This run uses the ASAP7 PDK with modified .lib files. The gates' delay, capacitance and power values were changed, so the results differ from those of the original ASAP7. The other PDK files (.lef, .gds, wire RC) are unchanged.

File: config.mk
export PLATFORM = asap7
export DESIGN_NAME = mod_inv_sched
export DESIGN_NICKNAME = d
export VERILOG_FILES = /design/src/rtl/mod_inv_sched.sv
export SDC_FILE = /design/constraint.sdc
export NUM_CORES = 1
export LEC_CHECK = 0
export BC_NLDM_LIB_FILES = /design/modified/asap7sc7p5t_AO_RVT_FF_nldm_211120.lib /design/modified/asap7sc7p5t_INVBUF_RVT_FF_nldm_220122.lib /design/modified/asap7sc7p5t_OA_RVT_FF_nldm_211120.lib /design/modified/asap7sc7p5t_SIMPLE_RVT_FF_nldm_211120.lib /design/modified/asap7sc7p5t_SEQ_RVT_FF_nldm_220123.lib
export BUFFER_PORTS_ARGS = -buffer_cell BUFx2_ASAP7_75t_R
export CORE_AREA = 1 1 43.2 43.4
export CORNER = BC
export CTS_CLUSTER_DIAMETER = 10
export DETAILED_ROUTE_END_ITERATION = 8
export DIE_AREA = 0 0 44.2 44.4
export SETUP_SLACK_MARGIN = 2.0
export SYNTH_ARGS = -nofsm -noshare
export SYNTH_HDL_FRONTEND = slang
export SYNTH_SLANG_ARGS = --single-unit
File: constraint.sdc
# times in ps, capacitances in fF
create_clock -name clk -period 805 [get_ports clk]
set_input_delay 80.5 -clock clk [delete_from_list [all_inputs] [get_ports clk]]
set_output_delay 80.5 -clock clk [all_outputs]
set_load 1 [all_outputs]
File: src/rtl/mod_inv_sched.sv
// mod_inv_sched -- two-requester scheduler in front of one shared modular
// inverse core. Picks a requester round-robin, captures its operand, starts
// the core (or short-circuits a zero operand to an error result), waits for
// the core, and hands the result back with a done pulse to the owner.
//
// Optional build macro: MOD_INV_TIMEOUT_EN
//   defined   -> WAIT is guarded by a 16-bit watchdog; after TIMEOUT_CYCLES
//                WAIT cycles without core_done the request ends with err=1.
//   undefined -> no watchdog; WAIT holds until core_done.
//
// Ports
//   clk, reset        clock, synchronous active-low reset
//   req0/req1         level requests, held until the matching gnt pulse
//   op0/op1 [255:0]   operands, stable while the matching req is high
//   gnt0/gnt1         one-cycle accept pulse (operand captured)
//   done0/done1       one-cycle completion pulse for the owner
//   result [255:0]    shared result bus, valid while a done is high
//   err               qualifies done: zero operand or watchdog abort
//   core_start        one-cycle start strobe to the core
//   core_input_num    registered operand presented to the core
//   core_inverse      core result
//   core_done         core completion flag (honoured only in WAIT)
module mod_inv_sched #(
  parameter int TIMEOUT_CYCLES = 4096
) (
  input  logic         clk,
  input  logic         reset,
  input  logic         req0,
  input  logic         req1,
  input  logic [255:0] op0,
  input  logic [255:0] op1,
  output logic         gnt0,
  output logic         gnt1,
  output logic         done0,
  output logic         done1,
  output logic [255:0] result,
  output logic         err,
  output logic         core_start,
  output logic [255:0] core_input_num,
  input  logic [255:0] core_inverse,
  input  logic         core_done
);

  // The watchdog counter is 16 bits wide, so the limit has to fit in it.
  if (TIMEOUT_CYCLES < 1 || TIMEOUT_CYCLES > 65535) begin : g_param_chk
    $error("mod_inv_sched: TIMEOUT_CYCLES must be in 1..65535");
  end

  typedef enum logic [1:0] {IDLE, ISSUE, WAIT, DELIVER} state_t;

  state_t       state;
  logic         owner;   // requester that owns the in-flight inversion
  logic         prio;    // requester favoured when both ask at once
  logic         win;
  logic [255:0] win_op;

`ifdef MOD_INV_TIMEOUT_EN
  localparam logic [15:0] TO_LIM = 16'(TIMEOUT_CYCLES);
  logic [15:0] wd_cnt;
  logic [15:0] wd_nxt;
  always_comb wd_nxt = wd_cnt + 16'd1;
`endif

  // A lone requester always wins; a tie goes to the one not served last.
  always_comb begin
    win    = (req0 & req1) ? prio : req1;
    win_op = win ? op1 : op0;
  end

  always_ff @(posedge clk) begin
    if (!reset) begin
      state          <= IDLE;
      owner          <= 1'b0;
      prio           <= 1'b0;
      gnt0           <= 1'b0;
      gnt1           <= 1'b0;
      done0          <= 1'b0;
      done1          <= 1'b0;
      result         <= '0;
      err            <= 1'b0;
      core_start     <= 1'b0;
      core_input_num <= '0;
`ifdef MOD_INV_TIMEOUT_EN
      wd_cnt         <= '0;
`endif
    end else begin
      gnt0       <= 1'b0;
      gnt1       <= 1'b0;
      done0      <= 1'b0;
      done1      <= 1'b0;
      core_start <= 1'b0;
      case (state)
        IDLE: begin
          if (req0 | req1) begin
            owner          <= win;
            prio           <= ~win;
            gnt0           <= ~win;
            gnt1           <= win;
            core_input_num <= win_op;
            // Start is registered here so it is high exactly during ISSUE,
            // and only when the captured operand is nonzero.
            core_start     <= (win_op != '0);
            state          <= ISSUE;
          end
        end
        ISSUE: begin
          if (core_input_num == '0) begin
            // Zero has no inverse: skip the core entirely.
            result <= '0;
            err    <= 1'b1;
            done0  <= ~owner;
            done1  <= owner;
            state  <= DELIVER;
          end else begin
`ifdef MOD_INV_TIMEOUT_EN
            wd_cnt <= '0;
`endif
            state  <= WAIT;
          end
        end
        WAIT: begin
          if (core_done) begin
            result <= core_inverse;
            err    <= 1'b0;
            done0  <= ~owner;
            done1  <= owner;
            state  <= DELIVER;
          end
`ifdef MOD_INV_TIMEOUT_EN
          else if (wd_nxt == TO_LIM) begin
            result <= '0;
            err    <= 1'b1;
            done0  <= ~owner;
            done1  <= owner;
            state  <= DELIVER;
          end else begin
            wd_cnt <= wd_nxt;
          end
`endif
        end
        DELIVER: state <= IDLE;  // done pulse is high during this cycle
        default: state <= IDLE;
      endcase
    end
  end

endmodule

File: asap7_excerpts/config.mk
# From asap7/config.mk (excerpt)
# The design's config.mk overrides what is set with ?=.
export DONT_USE_CELLS          = *x1p*_ASAP7* *xp*_ASAP7*
export DONT_USE_CELLS          += SDF* ICG*
export PLACE_DENSITY ?= 0.60
export MIN_ROUTING_LAYER       ?= M2
export MIN_CLK_ROUTING_LAYER   ?= M4
export MAX_ROUTING_LAYER       ?= M7
File: asap7_excerpts/tech.lef
# From asap7/lef/asap7_tech_1x_201209.lef (excerpt)
LAYER M2
  TYPE ROUTING ;
  DIRECTION HORIZONTAL ;
  WIDTH 0.018 ;
  PITCH 0.045 0.036 ;
END M2
LAYER M3
  TYPE ROUTING ;
  DIRECTION VERTICAL ;
  PITCH 0.036 ;
  WIDTH 0.018 ;
END M3
LAYER M4
  TYPE ROUTING ;
  DIRECTION HORIZONTAL ;
  PITCH 0.048 ;
  WIDTH 0.024 ;
END M4
LAYER M5
  TYPE ROUTING ;
  DIRECTION VERTICAL ;
  PITCH 0.048 ;
  WIDTH 0.024 ;
END M5
LAYER M6
  TYPE ROUTING ;
  DIRECTION HORIZONTAL ;
  PITCH 0.064 ;
  WIDTH 0.032 ;
END M6
LAYER M7
  TYPE ROUTING ;
  DIRECTION VERTICAL ;
  PITCH 0.064 ;
  WIDTH 0.032 ;
  TYPE ROUTING ;
  DIRECTION VERTICAL ;
END M7
# From asap7/lef/asap7sc7p5t_28_R_1x_220121a.lef (excerpt)
SITE asap7sc7p5t
  CLASS CORE ;
  SIZE 0.054 BY 0.270 ;
END asap7sc7p5t
File: asap7_excerpts/setRC.tcl
# From asap7/setRC.tcl (excerpt)
# kohm/um and fF/um, for estimates until the routed wires are extracted.
set_layer_rc -layer M2 -resistance 4.62311E-02 -capacitance 1.84542E-01
set_layer_rc -layer M3 -resistance 3.63251E-02 -capacitance 1.53955E-01
set_layer_rc -layer M4 -resistance 2.03083E-02 -capacitance 1.89434E-01
set_layer_rc -layer M5 -resistance 1.93005E-02 -capacitance 1.71593E-01
set_layer_rc -layer M6 -resistance 1.18619E-02 -capacitance 1.76146E-01
set_layer_rc -layer M7 -resistance 1.25311E-02 -capacitance 1.47030E-01
set_wire_rc -signal -resistance 3.23151E-02 -capacitance 1.73323E-01
set_wire_rc -clock -resistance 5.13971E-02 -capacitance 1.44549E-01
File: asap7_excerpts/modified/cells.lib
/* modified .lib (not the original values) */
/* An excerpt, not the whole library; the values are the modified ones that the flow read. It holds,
   for a selection of cell families, the type with the most total area after synthesis (run 1). Some
   cells of the worst setup path after synthesis (run 1) are included. Delay tables are given for
   some arcs of that path, cut to the rows and columns near its slews and loads. Of an arc's
   conditions, only those that set its delay on the path are kept. The other tables are samples, cut
   to their first index points. Units and nominal conditions, the same in each file, are given once.
   Everything else is left out. */
/* /design/modified/asap7sc7p5t_AO_RVT_FF_nldm_211120.lib (modified) */
library (asap7sc7p5t_AO_RVT_FF_nldm_211120) {
  delay_model : table_lookup;
  capacitive_load_unit (1,ff);
  leakage_power_unit : "1pW";
  time_unit : "1ps";
  voltage_unit : "1V";
  nom_voltage : 0.77;
  lu_table_template (delay_template_7x7_x1) {
    variable_1 : input_net_transition;
    variable_2 : total_output_net_capacitance;
  }
  power_lut_template (power_template_7x7_x1) {
    variable_1 : input_transition_time;
    variable_2 : total_output_net_capacitance;
  }
  cell (AO22x1_ASAP7_75t_R) {
    area : 0.13122;
    leakage_power () {
      value : 76.909;
    }
    pin (Y) {
      direction : output;
      function : "(A1 * A2) + (B1 * B2)";
      internal_power () {
        related_pin : "B2";
        when : "(!A1 * !A2 * B1)";
        rise_power (power_template_7x7_x1) {
          index_1 ("5, 10");
          index_2 ("0.72, 1.44");
          values ( \
            "0.128298, 0.133544", \
            "0.123945, 0.128885" \
          );
        }
      }
    }
    pin (A1) {
      direction : input;
      capacitance : 0.327946;
    }
    pin (A2) {
      direction : input;
      capacitance : 0.356363;
    }
    pin (B1) {
      direction : input;
      capacitance : 0.347194;
    }
    pin (B2) {
      direction : input;
      capacitance : 0.368242;
    }
  }
  cell (AO32x1_ASAP7_75t_R) {
    area : 0.11664;
    pin (Y) {
      direction : output;
      function : "(A1 * A2 * A3) + (B1 * B2)";
      timing () {
        related_pin : "B1";
        timing_sense : positive_unate;
        timing_type : combinational;
        when : "(A1 * A2 * !A3 * B2)";
        cell_fall (delay_template_7x7_x1) {
          index_1 ("10, 20");
          index_2 ("0.72, 1.44");
          values ( \
            "40.4286, 45.0085", \
            "46.1816, 50.7561" \
          );
        }
      }
    }
    pin (A1) {
      direction : input;
      capacitance : 0.439187;
    }
    pin (A2) {
      direction : input;
      capacitance : 0.371092;
    }
    pin (A3) {
      direction : input;
      capacitance : 0.408784;
    }
    pin (B1) {
      direction : input;
      capacitance : 0.383868;
    }
    pin (B2) {
      direction : input;
      capacitance : 0.35004;
    }
  }
}
/* /design/modified/asap7sc7p5t_INVBUF_RVT_FF_nldm_220122.lib (modified) */
library (asap7sc7p5t_INVBUF_RVT_FF_nldm_211120) {
  lu_table_template (delay_template_7x7_x1) {
    variable_1 : input_net_transition;
    variable_2 : total_output_net_capacitance;
  }
  power_lut_template (power_template_7x7_x1) {
    variable_1 : input_transition_time;
    variable_2 : total_output_net_capacitance;
  }
  cell (BUFx2_ASAP7_75t_R) {
    area : 0.0729;
    leakage_power () {
      value : 111.333;
    }
    pin (Y) {
      direction : output;
      function : "A";
      timing () {
        related_pin : "A";
        timing_sense : positive_unate;
        timing_type : combinational;
        cell_fall (delay_template_7x7_x1) {
          index_1 ("5, 10, 20");
          index_2 ("1.44, 2.88, 5.76");
          values ( \
            "25.7186, 29.9626, 37.2883", \
            "28.8634, 33.1106, 40.3801", \
            "34.8645, 39.1284, 46.4031" \
          );
        }
      }
      internal_power () {
        related_pin : "A";
        rise_power (power_template_7x7_x1) {
          index_1 ("5, 10");
          index_2 ("1.44, 2.88");
          values ( \
            "0.263609, 0.275639", \
            "0.255719, 0.266194" \
          );
        }
      }
    }
    pin (A) {
      direction : input;
      capacitance : 0.628976;
    }
  }
  cell (INVx1_ASAP7_75t_R) {
    area : 0.04374;
    leakage_power () {
      value : 29.0284;
    }
    pin (Y) {
      direction : output;
      function : "!A";
      timing () {
        related_pin : "A";
        timing_sense : negative_unate;
        timing_type : combinational;
        cell_rise (delay_template_7x7_x1) {
          index_1 ("5, 10");
          index_2 ("0.72, 1.44, 2.88");
          values ( \
            "7.46469, 10.303, 15.861", \
            "9.58895, 12.72, 18.2529" \
          );
        }
      }
    }
    pin (A) {
      direction : input;
      capacitance : 0.478601;
    }
  }
}
/* /design/modified/asap7sc7p5t_OA_RVT_FF_nldm_211120.lib (modified) */
library (asap7sc7p5t_OA_RVT_FF_nldm_211120) {
  lu_table_template (delay_template_7x7_x1) {
    variable_1 : input_net_transition;
    variable_2 : total_output_net_capacitance;
  }
  cell (OA21x2_ASAP7_75t_R) {
    area : 0.10206;
    leakage_power () {
      value : 136.152;
    }
    pin (Y) {
      direction : output;
      function : "(A1 * B) + (A2 * B)";
    }
    pin (A1) {
      direction : input;
      capacitance : 0.451401;
    }
    pin (A2) {
      direction : input;
      capacitance : 0.473398;
    }
    pin (B) {
      direction : input;
      capacitance : 0.464514;
    }
  }
  cell (OA31x2_ASAP7_75t_R) {
    area : 0.2187;
    pin (Y) {
      direction : output;
      function : "(A1 * B1) + (A2 * B1) + (A3 * B1)";
      timing () {
        related_pin : "A2";
        timing_sense : positive_unate;
        timing_type : combinational;
        cell_fall (delay_template_7x7_x1) {
          index_1 ("5, 10, 20");
          index_2 ("1.44, 2.88, 5.76, 11.52");
          values ( \
            "24.0169, 27.6105, 33.539, 43.895", \
            "25.6152, 29.1961, 35.1355, 45.4917", \
            "28.64, 32.2375, 38.1632, 48.4615" \
          );
        }
      }
    }
    pin (A1) {
      direction : input;
      capacitance : 0.713107;
    }
    pin (A2) {
      direction : input;
      capacitance : 0.716251;
    }
    pin (A3) {
      direction : input;
      capacitance : 0.845844;
    }
    pin (B1) {
      direction : input;
      capacitance : 0.406;
    }
  }
}
/* /design/modified/asap7sc7p5t_SIMPLE_RVT_FF_nldm_211120.lib (modified) */
library (asap7sc7p5t_SIMPLE_RVT_FF_nldm_250407) {
  lu_table_template (delay_template_7x7) {
    variable_1 : input_net_transition;
    variable_2 : total_output_net_capacitance;
  }
  cell (AND3x1_ASAP7_75t_R) {
    area : 0.08748;
    cell_leakage_power : 59.3237;
    leakage_power () {
      value : 59.3237;
    }
    pin (Y) {
      direction : output;
      function : "(A * B * C)";
    }
    pin (A) {
      direction : input;
      capacitance : 0.476925;
    }
    pin (B) {
      direction : input;
      capacitance : 0.447086;
    }
    pin (C) {
      direction : input;
      capacitance : 0.471154;
    }
  }
  cell (AND5x1_ASAP7_75t_R) {
    area : 0.11664;
    pin (Y) {
      direction : output;
      function : "(A * B * C * D * E)";
      timing () {
        related_pin : "E";
        timing_sense : positive_unate;
        timing_type : combinational;
        cell_rise (delay_template_7x7) {
          index_1 ("10, 20, 40");
          index_2 ("5.76, 11.52");
          values ( \
            "65.8458, 89.7132", \
            "67.364, 91.2301", \
            "69.6135, 93.5611" \
          );
        }
      }
    }
    pin (A) {
      direction : input;
      capacitance : 0.41302;
    }
    pin (B) {
      direction : input;
      capacitance : 0.380358;
    }
    pin (C) {
      direction : input;
      capacitance : 0.379327;
    }
    pin (D) {
      direction : input;
      capacitance : 0.379092;
    }
    pin (E) {
      direction : input;
      capacitance : 0.409096;
    }
  }
  cell (NAND2x1_ASAP7_75t_R) {
    area : 0.08748;
    cell_leakage_power : 66.4507;
    leakage_power () {
      value : 66.4507;
    }
    pin (Y) {
      direction : output;
      function : "(!A) + (!B)";
      timing () {
        related_pin : "A";
        timing_sense : negative_unate;
        timing_type : combinational;
        cell_fall (delay_template_7x7) {
          index_1 ("20, 40");
          index_2 ("1.44, 2.88");
          values ( \
            "11.8448, 16.054", \
            "14.1252, 19.1981" \
          );
        }
      }
    }
    pin (A) {
      direction : input;
      capacitance : 1.00345;
    }
    pin (B) {
      direction : input;
      capacitance : 1.00491;
    }
  }
  cell (NOR3x1_ASAP7_75t_R) {
    area : 0.16038;
    cell_leakage_power : 86.3063;
    leakage_power () {
      value : 86.3063;
    }
    pin (Y) {
      direction : output;
      function : "(!A * !B * !C)";
      timing () {
        related_pin : "A";
        timing_sense : negative_unate;
        timing_type : combinational;
        cell_rise (delay_template_7x7) {
          index_1 ("5, 10");
          index_2 ("0.72, 1.44");
          values ( \
            "7.46597, 9.76305", \
            "8.9823, 11.3102" \
          );
        }
      }
    }
    pin (A) {
      direction : input;
      capacitance : 1.17689;
    }
    pin (B) {
      direction : input;
      capacitance : 1.14512;
    }
    pin (C) {
      direction : input;
      capacitance : 1.1129;
    }
  }
  cell (OR4x1_ASAP7_75t_R) {
    area : 0.10206;
    cell_leakage_power : 66.9243;
    leakage_power () {
      value : 66.9243;
    }
    pin (Y) {
      direction : output;
      function : "(A) + (B) + (C) + (D)";
      timing () {
        related_pin : "B";
        timing_sense : positive_unate;
        timing_type : combinational;
        cell_fall (delay_template_7x7) {
          index_1 ("10, 20");
          index_2 ("0.72, 1.44");
          values ( \
            "25.6732, 28.6638", \
            "27.8992, 30.8823" \
          );
        }
      }
    }
    pin (A) {
      direction : input;
      capacitance : 0.505836;
    }
    pin (B) {
      direction : input;
      capacitance : 0.472507;
    }
    pin (C) {
      direction : input;
      capacitance : 0.471497;
    }
    pin (D) {
      direction : input;
      capacitance : 0.485441;
    }
  }
}
/* /design/modified/asap7sc7p5t_SEQ_RVT_FF_nldm_220123.lib (modified) */
library (asap7sc7p5t_SEQ_RVT_FF_nldm_220123) {
  lu_table_template (delay_template_7x7) {
    variable_1 : input_net_transition;
    variable_2 : total_output_net_capacitance;
  }
  power_lut_template (passive_power_template_7x1) {
    variable_1 : input_transition_time;
  }
  cell (DFFHQNx1_ASAP7_75t_R) {
    area : 0.2916;
    leakage_power () {
      value : 256.187;
    }
    pin (QN) {
      direction : output;
      function : "IQN";
      timing () {
        related_pin : "CLK";
        timing_sense : non_unate;
        timing_type : rising_edge;
        cell_rise (delay_template_7x7) {
          index_1 ("5, 10");
          index_2 ("2.88, 5.76, 11.52");
          values ( \
            "51.8901, 63.0124, 82.4815", \
            "53.7681, 64.9153, 84.4005" \
          );
        }
      }
    }
    pin (CLK) {
      direction : input;
      capacitance : 0.459369;
      internal_power () {
        when : "(!D * !QN)";
        fall_power (passive_power_template_7x1) {
          index_1 ("5, 10, 20");
          values ( \
            "0.817531, 0.810932, 0.805058" \
          );
        }
      }
    }
    pin (D) {
      direction : input;
      capacitance : 0.546788;
    }
    ff (IQN,IQNN) {
      clocked_on : "CLK";
      next_state : "!D";
    }
  }
}
# results with the modified .lib
# Cells and area after synthesis (run 1), for the excerpt's cell types
[synth_cells_by_type]
columns = ["cell_type", "n", "total_area_um2"]
rows = [
  ["DFFHQNx1", 522, 152.215],
  ["BUFx2", 466, 33.971],
  ["AO22x1", 256, 33.592],
  ["AO32x1", 258, 30.093],
  ["AND3x1", 265, 23.182],
  ["INVx1", 525, 22.964],
  ["OR4x1", 125, 12.758],
  ["AND5x1", 48, 5.599],
  ["OA21x2", 41, 4.184],
  ["NAND2x1", 16, 1.400],
  ["OA31x2", 2, 0.437],
  ["NOR3x1", 1, 0.160],
  ["types not in the excerpt (11)", 456, 42.574],
  ["total", 2981, 363.129],
]

# Slew, load and delay along the worst setup path after synthesis (run 1)
# No wires, ideal clock.
[synth_path_start]
path_kind = "reg-to-reg"
launch_clk_at_ps = 0.0
[synth_arcs]
columns = ["cell_type", "pins", "edge_in_out", "in_slew_ps", "load_cap_fF", "arc_delay_ps", "t_out_ps"]
rows = [
  ["DFFHQNx1", "CLK to QN", "rise to rise", 0.0, 3.20, 51.2, 51.2],
  ["AND4x1", "A to Y", "rise to rise", 33.7, 0.41, 36.2, 87.4],
  ["AND5x1", "E to Y", "rise to rise", 13.3, 1.00, 46.6, 134.1],
  ["NAND2x1", "A to Y", "rise to fall", 20.9, 1.62, 12.5, 146.5],
  ["OR4x1", "B to Y", "fall to fall", 17.0, 0.72, 27.2, 173.8],
  ["OA31x2", "A2 to Y", "fall to fall", 10.3, 3.76, 31.1, 204.9],
  ["BUFx4f", "A to Y", "fall to fall", 21.9, 7.56, 41.0, 245.9],
  ["BUFx3", "A to Y", "fall to fall", 25.1, 3.84, 39.5, 285.4],
  ["AO32x1", "B1 to Y", "fall to fall", 19.7, 0.63, 45.4, 330.8],
  ["BUFx2", "A to Y", "fall to fall", 15.8, 0.54, 29.7, 360.5],
]
[synth_capture]
t_arrival_ps = 360.5
required_time_ps = 791.9
slack_ps = 431.4

# results with the modified .lib
==> impl_summary.md, run 1 <==
Clock tree
Buffers added to address setup during post-CTS repair amount to 0. At the later pin of the worst-skew pair, clock insertion delay measures 169 ps. The number of CTS-inserted buffers is 40. The clock tree from TritonCTS is built. The cell sitting at the root of the clock tree is a BUFx8_ASAP7_75t_R. The clock passes through at most 3 buffers.

After clock tree synthesis, the clock-pin slew on the worst setup and hold paths is 29 ps. Clock tree synthesis found a total of 522 sinks. The H-tree was split into 2 levels.

Power and ir drop
The net switching power of the design is 0.000881 W. The share of total power consumed by net switching is 0.280. The share of power burned in combinational logic is 0.260.

Of the total power, the clock network draws 0.340. Of the total power, registers draw 0.400. The reported leakage power is 443 nW. The highest ir drop seen on vdd is 0.00312 V. The cell internal power dissipation is 0.00227 W. In this run the power density over the cells is 5600 nW/um^2.

Yosys
The register area share after synthesis is 0.419. Ranked by total cell area, the synthesized netlist is headed by DFFHQNx1_ASAP7_75t_R (42%), BUFx2_ASAP7_75t_R (9.4%), AO22x1_ASAP7_75t_R (9.3%). Counting instances in the post-synthesis netlist gives the leading cell types as INVx1_ASAP7_75t_R (525), DFFHQNx1_ASAP7_75t_R (522), BUFx2_ASAP7_75t_R (466).

The number of warnings reported in the yosys synthesis log is 1. The synthesized-area fraction occupied by and/or/nand/nor cells is 0.163. The mean area per synthesized cell is 0.122 sq um. Summed over all instances, the cell type with the most area after synthesis is DFFHQNx1_ASAP7_75t_R. The cell area after synthesis is 363 sq um. Of the post-synthesis cell area, the dominant cell type holds 0.419. Of the total synthesized cell area, the portion taken by XOR and XNOR cells is 0. Counting flops with an async set or reset pin after synthesis yields a share of 0.

By area, the combinational part of the netlist is dominated by compound AO/OA/AOI/OAI gates. The dominant synthesized flop cell is DFFHQNx1_ASAP7_75t_R. The net count after synthesis is 3754. The most numerous cell in the Yosys netlist is INVx1_ASAP7_75t_R.

The post-synthesis compound-gate area fraction is 0.254. Counting distinct cell types in the post-synthesis netlist gives 23. The adder-cell area share of the yosys netlist is 0.

In the synthesized netlist, the number of instances is 2981. Counting flops and latches in the post-synthesis netlist gives 522.

Floorplan
The total core area is 1780 sq um. The floorplan step defined a die boundary enclosing 1960 sq um. The vertical die dimension is 44.4 microns. The initial standard-cell utilization of the core is 0.204.

1291 I/O pins were placed. The die span in x is 44.2 microns. In this run the core area contains 156 standard-cell rows.

Final layout
The filler cells instantiated in the layout total 7980. The net count of the finished layout is 6041. The final cell utilization of the core is 0.317.

0 antenna diodes ended up in the layout. In the final layout, the multi-input gates occupy 152 sq um. Of the cells placed in the final design, the portion with a size suffix greater than 1 is 0.542. The area growth from synthesis to layout is 54.9%. Registers take 152 sq um.

Route
The post-detailed-route count of antenna-violating nets is 0. The via count of the routed design is 43578. After detailed routing, the number of vias per cell comes to 7.66. Wire segments on M3 add up to 9950 microns in the final route. The DRC violations left is 0. The detailed-routed wire length on M4 is 3740 microns.

The routed wirelength normalized by instance count is 3.95 microns. For this block, wires on M2 add up to 6680 microns. For this block, the initial DRC count from the detailed router was 1036. The first detailed-routing pass ran for 4 iterations.

After detailed routing, the total wire length is 22500 microns.

Global routing
Entering global routing, the biggest net connects 153 pins. The via count of the first global-routing pass is 35485. The first global-routing pass estimated 28400 microns of wire.

The combined global-route utilization of all metal layers is 0.128. After global routing the overflow that remains totals 0.

Worst setup path
The path depth of the worst reg2reg path is 9. The worst setup path is launched from a flop. Of all nets on the critical path, the largest fanout is 84. The category of the most critical setup path is reg -> reg. At the worst endpoint, the arrival time is 746 ps.

Data on the critical path is required at its endpoint by 961 ps. The type of destination of the critical path is a flop.

Place
Once detailed placement completed, the half-perimeter wirelength came to 17800 microns. The pre-CTS setup slack is 286 ps. The number of I/O port buffers is 1290. The final estimated routing congestion in global placement is 0.665.

Min path
The worst hold path stage count is 3. The path class of the tightest hold or removal check is in -> reg.

Status
The checks that failed: max-slew violations. The flow ran to the end, but the final reports show violations.

Timing
The final number of max-transition violations is 90. The highest attainable clock frequency is 1700 MHz. Setup repair after global routing left no endpoint under its margin.

The smallest clock period supported by the final layout is computed as 589 ps. Setup violations remaining at the end of the flow were counted as 0. The summed negative setup slack over all endpoints is 0 ps. Setup slack closes at 216 ps. For the pin with the worst max-slew slack, the measured transition is 386 ps.

The clock arrives with 20.1 ps of skew. The post-route worst hold slack is 7.27 ps. The final worst-path cycle share is 0.732. The number of hold-slack violations in the final timing report was 0. The worst max-slew margin expressed relative to the limit is -0.205.

Flow run
The tool flagged a number of max-cap violations equal to 0.
[cell families (layout without fill, tap and decap cells)]
group                  count (synthesis)  count (layout)
buffers and inverters               1018            3337
flip-flops                           522             522
AO/OA/AOI/OAI                        830             830
AND/OR/NAND/NOR                      611             611
[path summary, 6_finish.rpt]
check	startpoint	to	slack [ps]
worst max-delay path	core_input_num[196]$_SDFFE_PN0P_	result[105]$_SDFFE_PN0P_	216
worst min-delay path	op0[14]	core_input_num[14]$_SDFFE_PN0P_	7
worst max register to register	core_input_num[196]$_SDFFE_PN0P_	result[105]$_SDFFE_PN0P_	216
worst min register to register	owner$_SDFFE_PN0P_	done0$_SDFF_PN0_	67
[worst max-delay path, stage by stage, from the launching register on]
cell and delay (ps):
DFFHQNx1_ASAP7_75t_R 52, AND4x1_ASAP7_75t_R 39, AND5x1_ASAP7_75t_R 47, AND4x1_ASAP7_75t_R 51
NAND3x1_ASAP7_75t_R 22, OA31x2_ASAP7_75t_R 41, BUFx6f_ASAP7_75t_R 54, BUFx16f_ASAP7_75t_R 80
AO32x1_ASAP7_75t_R 84, BUFx2_ASAP7_75t_R 34
[final cells by class]
class	count	share of cell area
timing repair buffer	2738	0.358
clock buffer	41	0.0221
tap	391	0.0203
clock inverter	33	0.0184
sequential	522	0.271
inverter	525	0.0408
multi-input combinational	1441	0.270
[registers in the layout, summed over array words and instances (netlist names)]
name / cells
core_input_num: 256
result: 256
state: 2
core_start: 1
done0: 1
done1: 1
err: 1
gnt0: 1
gnt1: 1
owner: 1
prio: 1
[routing by layer]
metal / global-route usage / vias up / share of wire
M7: 0.00119 / - / 0.0018
M6: 0.00191 / 4 / 0.00067
M5: 0.0702 / 24 / 0.092
M4: 0.0804 / 1022 / 0.17
M3: 0.242 / 4569 / 0.44
M2: 0.236 / 22862 / 0.30
M1: - / 15097 / -
[what timing repair did]
| action | CTS | global route |
|---|---|---|
| hold buffers | 858 | 563 |
| endpoints found under the hold margin | 517 | 235 |
| resized for setup | 0 | 0 |
[power groups by stage]
| stage | logic [W] | clock network (W) | registers [W] |
|---|---|---|---|
| after global placement | 0.000613 | 0 | 0.00130 |
| final | 0.000819 | 0.00107 | 0.00126 |
| after detailed placement | 0.000614 | 0 | 0.00130 |
| after global routing | 0.000845 | 0.00111 | 0.00126 |
| after floorplan | 0.000357 | 0 | 0.00128 |
| after CTS | 0.000714 | 0.00108 | 0.00126 |
[through the flow]
| stage | cells | cell area, sq um | total power, W |
|---|---|---|---|
| 6_report | 5691 | 562 | 0.00315 |
| 5_1_grt | 5691 | 562 | 0.00322 |
| 4_1_cts | 5127 | 521 | 0.00305 |
| 3_5_place_dp | 4195 | 436 | 0.00192 |
| 3_3_place_gp | 4195 | 436 | 0.00192 |
| 2_1_floorplan | 2981 | 363 | 0.00164 |
[cells in the final DEF (no fill, tap or decap), drive strengths merged, types with 10 or more instances in the layout]
cell     count
AO21       271
AND4        93
BUF       2779
INV        537
DFFHQN     522
OR3         10
AO22       256
OR5         34
AND2        15
OR4        125
AND3       265
CKINVDC     21
OA21        41
AND5        48
AO32       258
NAND2       16
Note: power is estimated with default switching activity, not from simulation.
==> inputs of run 2 (changes only) <==
Settings changed: ABC_AREA set to 1, CORE_AREA 1 1 43.2 43.4 to 1 1 43.4 43.6, DIE_AREA 0 0 44.2 44.4 to 0 0 44.4 44.6.
Clock period 805 ps to 614 ps, I/O delays scaled along.
# results with the modified .lib
==> run 2 against run 1 <==
Against the previous run: the flow now finishes without violations; setup slack got worse by 110 ps; register-to-register slack got worse by 110 ps; critical endpoint is now result[107]$_SDFFE_PN0P_; combinational power grew 70%; via count grew 17%.
==> impl_summary.md, run 2 <==
Status
The run finished with clean final reports.

Timing
The count of final setup violators is 0. The clock arrives with 21.7 ps of skew. Setup repair after global routing left no endpoint under its margin. For the pin with the worst max-slew slack, the measured transition is 277 ps. Setup slack closes at 102 ps. The highest attainable clock frequency is 1950 MHz. Dividing the final minimum period by the clock period gives 0.834. In the final timing run, aggregate negative setup slack is 0 ps. In this run the tightest slew margin relative to its limit is 0.133. The final number of max-transition violations is 0. The number of hold-slack violations in the final timing report is 0.

The clock period minus final worst setup slack is 512 ps.

Floorplan
The core region is 1790 sq um. The die is 44.4 microns wide. In this run the core area contains 157 standard-cell rows. The floorplan step defined a die boundary enclosing 1980 sq um. For this configuration, the core starts out at a cell density of 0.274. The floorplan step set the die height to 44.6 microns. For this design the top-level I/O count stands at 1291.

Yosys
The cell area after synthesis is 492 sq um. The synthesized instance count is 4440. For this run, the number of Yosys warnings is 1. Counting distinct cell types in the post-synthesis netlist gives 21. The area fraction of the dominant cell type after synthesis is 0.309. The dominant synthesized flop cell is DFFHQNx1_ASAP7_75t_R. After synthesis, the most frequently instantiated cells are INVx1_ASAP7_75t_R (1034), NOR2x1_ASAP7_75t_R (621), NAND2x1_ASAP7_75t_R (561).

In this run, synthesis produced a sequential element count of 522. Of the synthesized area, sequential elements account for 0.309. In the post-synthesis netlist, the biggest area contributors are DFFHQNx1_ASAP7_75t_R (31%), NOR2x1_ASAP7_75t_R (11%), NAND2x1_ASAP7_75t_R (10%). DFFHQNx1_ASAP7_75t_R takes more of the synthesized area than any other cell. The mean area per synthesized cell is 0.111 sq um. The most numerous cell in the Yosys netlist is INVx1_ASAP7_75t_R. Synthesis produced a netlist with a net count of 5213. The share of synthesized registers carrying an async set or reset is 0.

Power and ir drop
Power spread over the standard cell area amounts to 5940 nW/um^2. The reported leakage power is 606 nW. IR analysis of the VDD net gives a maximum drop of 0.00347 V.

Clock tree
For this design, the sink count on the clock tree is 522. The number of clock buffers added by TritonCTS is 41. The maximum clock insertion buffer count is 3. CTS built an H-tree with a depth of 2. The root buffer cell is BUFx8_ASAP7_75t_R.

For the worst-skew pair, the clock arrives at the later sink with an insertion delay of 169 ps. The clock tree from TritonCTS is built. The CTS clock-pin slew for the worst setup and hold paths is 26 ps.

Worst setup path
The data required time of the worst path is 772 ps. The master of the slowest instance on the critical path is BUFx6f_ASAP7_75t_R. Tracing the worst setup path back leads to its startpoint at state[1]$_SDFFE_PN0P_. The category of the most critical setup path is reg -> reg. By instance count, the cell type seen most on the critical path is BUFx2_ASAP7_75t_R. Along the worst path, the maximum fanout reaches 90. For the worst flop-to-flop path, the logic depth is 9. The launch point of the worst reg-to-reg path is state[1]$_SDFFE_PN0P_. The destination of the worst register-to-register timing path is result[107]$_SDFFE_PN0P_. The critical path capture point is result[107]$_SDFFE_PN0P_. The type of destination of the critical path is a flop.

Walking the worst path, the cells encountered are INVx1, AND3x4, BUFx6f, AND2x2, BUFx2, NOR2x1, BUFx2, NOR2x1, BUFx2. STA classifies the critical path startpoint as a flop. Data on the critical path arrives at its endpoint at 671 ps. The maximum cell stage delay along the critical path is 113 ps.

For flop-to-flop paths, the worst setup slack is 102 ps.

Global routing
For this run the aggregate overflow at the end of global routing stands at 0. The via count of the first global-routing pass was 43362. For this run, the total global-route usage over all layers was measured as 0.123. The global-route wire length before repair is 28900 microns. The largest net degree at the start of global routing is 91.

Min path
The worst hold path passes through 7 cells. The type of the most critical hold path is in -> reg.

Route
The number of optimization iterations in the first detailed-route pass is 5. The total wirelength of the detailed-routed design is 21900 microns. For this block, the initial DRC count from the detailed router was 911.

Dividing the detail-routed wire length by the instance count gives 2.74 microns. Detailed routing inserted a total of 51200 vias. The count of nets left with antenna violations once routing finished came out at 0. Using the TritonRoute via totals, the vias-per-cell ratio works out to 6.41. After detailed routing, the number of remaining DRC violations is 0.

Final layout
For this run, the post-layout net count is 8336. The antenna diode count is 0. The layout overhead on the synthesized area is 52.7%. The fill cell total of the finished layout is 8438. In the final layout, the registers with the most flip-flops are core_input_num: 256 flops, result: 256 flops, state: 2 flops. The top cell types in the final layout, fill and taps aside, are BUFx2_ASAP7_75t_R (3462), INVx1_ASAP7_75t_R (1033), NOR2x1_ASAP7_75t_R (619). The number of cells in the finished layout apart from fillers is 7988.

The most common cell after layout, fill and taps aside is BUFx2_ASAP7_75t_R. Of the cells placed in the final design, the portion with a size suffix greater than 1 is 0.511. Once layout is complete, the utilization of the core stands at 0.419.

Summing all multi-input logic gate instances after layout gives 261 sq um. Once layout is done, the placed cells without fillers occupy 752 sq um. The footprint of the flip-flops and latches is 152 sq um.

Place
The placed wire-length estimate is 16500 microns. Counting tap cells, the placed design contains a total of 5740 instances. Port buffering added 1290 buffers. Prior to clock tree synthesis, the placed netlist has a worst setup slack of 109 ps. Once placement finished, the instance area stood at 572 sq um. The final estimated routing congestion in global placement is 0.625.

Flow run
The count of maximum capacitance violations is 0.
==> run 2: cell types whose count changed after synthesis, moves of 76 or more <==
cell,delta
BUFx2_ASAP7_75t_R,-76
AND2x2_ASAP7_75t_R,+243
NAND3x1_ASAP7_75t_R,+161
AO21x1_ASAP7_75t_R,-269
NOR2x1_ASAP7_75t_R,+620
OAI21x1_ASAP7_75t_R,+256
INVx1_ASAP7_75t_R,+509
OR4x1_ASAP7_75t_R,-99
AND3x1_ASAP7_75t_R,-262
NOR3x1_ASAP7_75t_R,+262
NAND2x1_ASAP7_75t_R,+545
AO22x1_ASAP7_75t_R,-186
AND4x1_ASAP7_75t_R,-80
==> run 2: cell type report <==
type | count | area share
sequential | 522 | 0.203
tap | 393 | 0.0152
clock buffer | 42 | 0.0170
timing repair buffer | 3530 | 0.346
inverter | 1039 | 0.0607
multi-input combinational | 2429 | 0.347
clock inverter | 33 | 0.0117
==> run 2: power by group <==
group	internal (W)	total (W)	switching, W
clock	0.000778	0.00141	0.000627
sequential	0.00160	0.00166	0.0000616
combinational	0.000744	0.00139	0.000650
==> run 2: layer usage <==
metal | GRT usage | up-vias | wire length (microns)
M5 | 0.0411 | 6 | 1350
M7 | 0 | - | 0
M6 | 0 | 0 | 1
M2 | 0.236 | 26728 | 6750
M3 | 0.257 | 4044 | 10600
M1 | - | 19575 | -
M4 | 0.0655 | 847 | 3180
==> run 2: logic make-up after synthesis <==
| logic type | share of synthesized area |
|---|---|
| buffers and inverters | 0.162 |
| flip-flops | 0.309 |
| AO/OA/AOI/OAI | 0.125 |
| AND/OR/NAND/NOR | 0.404 |
==> run 2: worst min-delay path by stage <==
stage,from,endpoint,slack (ps)
6_report,op1[244],core_input_num[244]$_SDFFE_PN0P_,9
5_1_grt,op1[118],core_input_num[118]$_SDFFE_PN0P_,0.5
4_1_cts,op0[28],core_input_num[28]$_SDFFE_PN0P_,-67
3_5_place_dp,owner$_SDFFE_PN0P_,done1$_SDFF_PN0_,50
3_3_place_gp,owner$_SDFFE_PN0P_,done1$_SDFF_PN0_,51
2_1_floorplan,owner$_SDFFE_PN0P_,done1$_SDFF_PN0_,45
==> run 2: per-stage QoR <==
step	hold slack [ps]	power (W)
after floorplan	45.0	0.00238
after global placement	50.9	0.00270
after detailed placement	50.3	0.00271
after CTS	-67.4	0.00425
after global routing	0.466	0.00458
final	9.36	0.00446
==> run 2: worst max-delay path, delay by kind of cell (launching register included) <==
family | cells | cell delay (ps)
and+or+nand+nor | 4 | 160
DFF | 1 | 49
buffers and inverters | 5 | 231
==> run 2: timing repair <==
action                     4_1_cts  5_1_grt
setup buffers                    0        0
hold buffers                  1164     1009
setup endpoints to repair        0        0
hold endpoints to repair       520      249
resized for setup                0        0
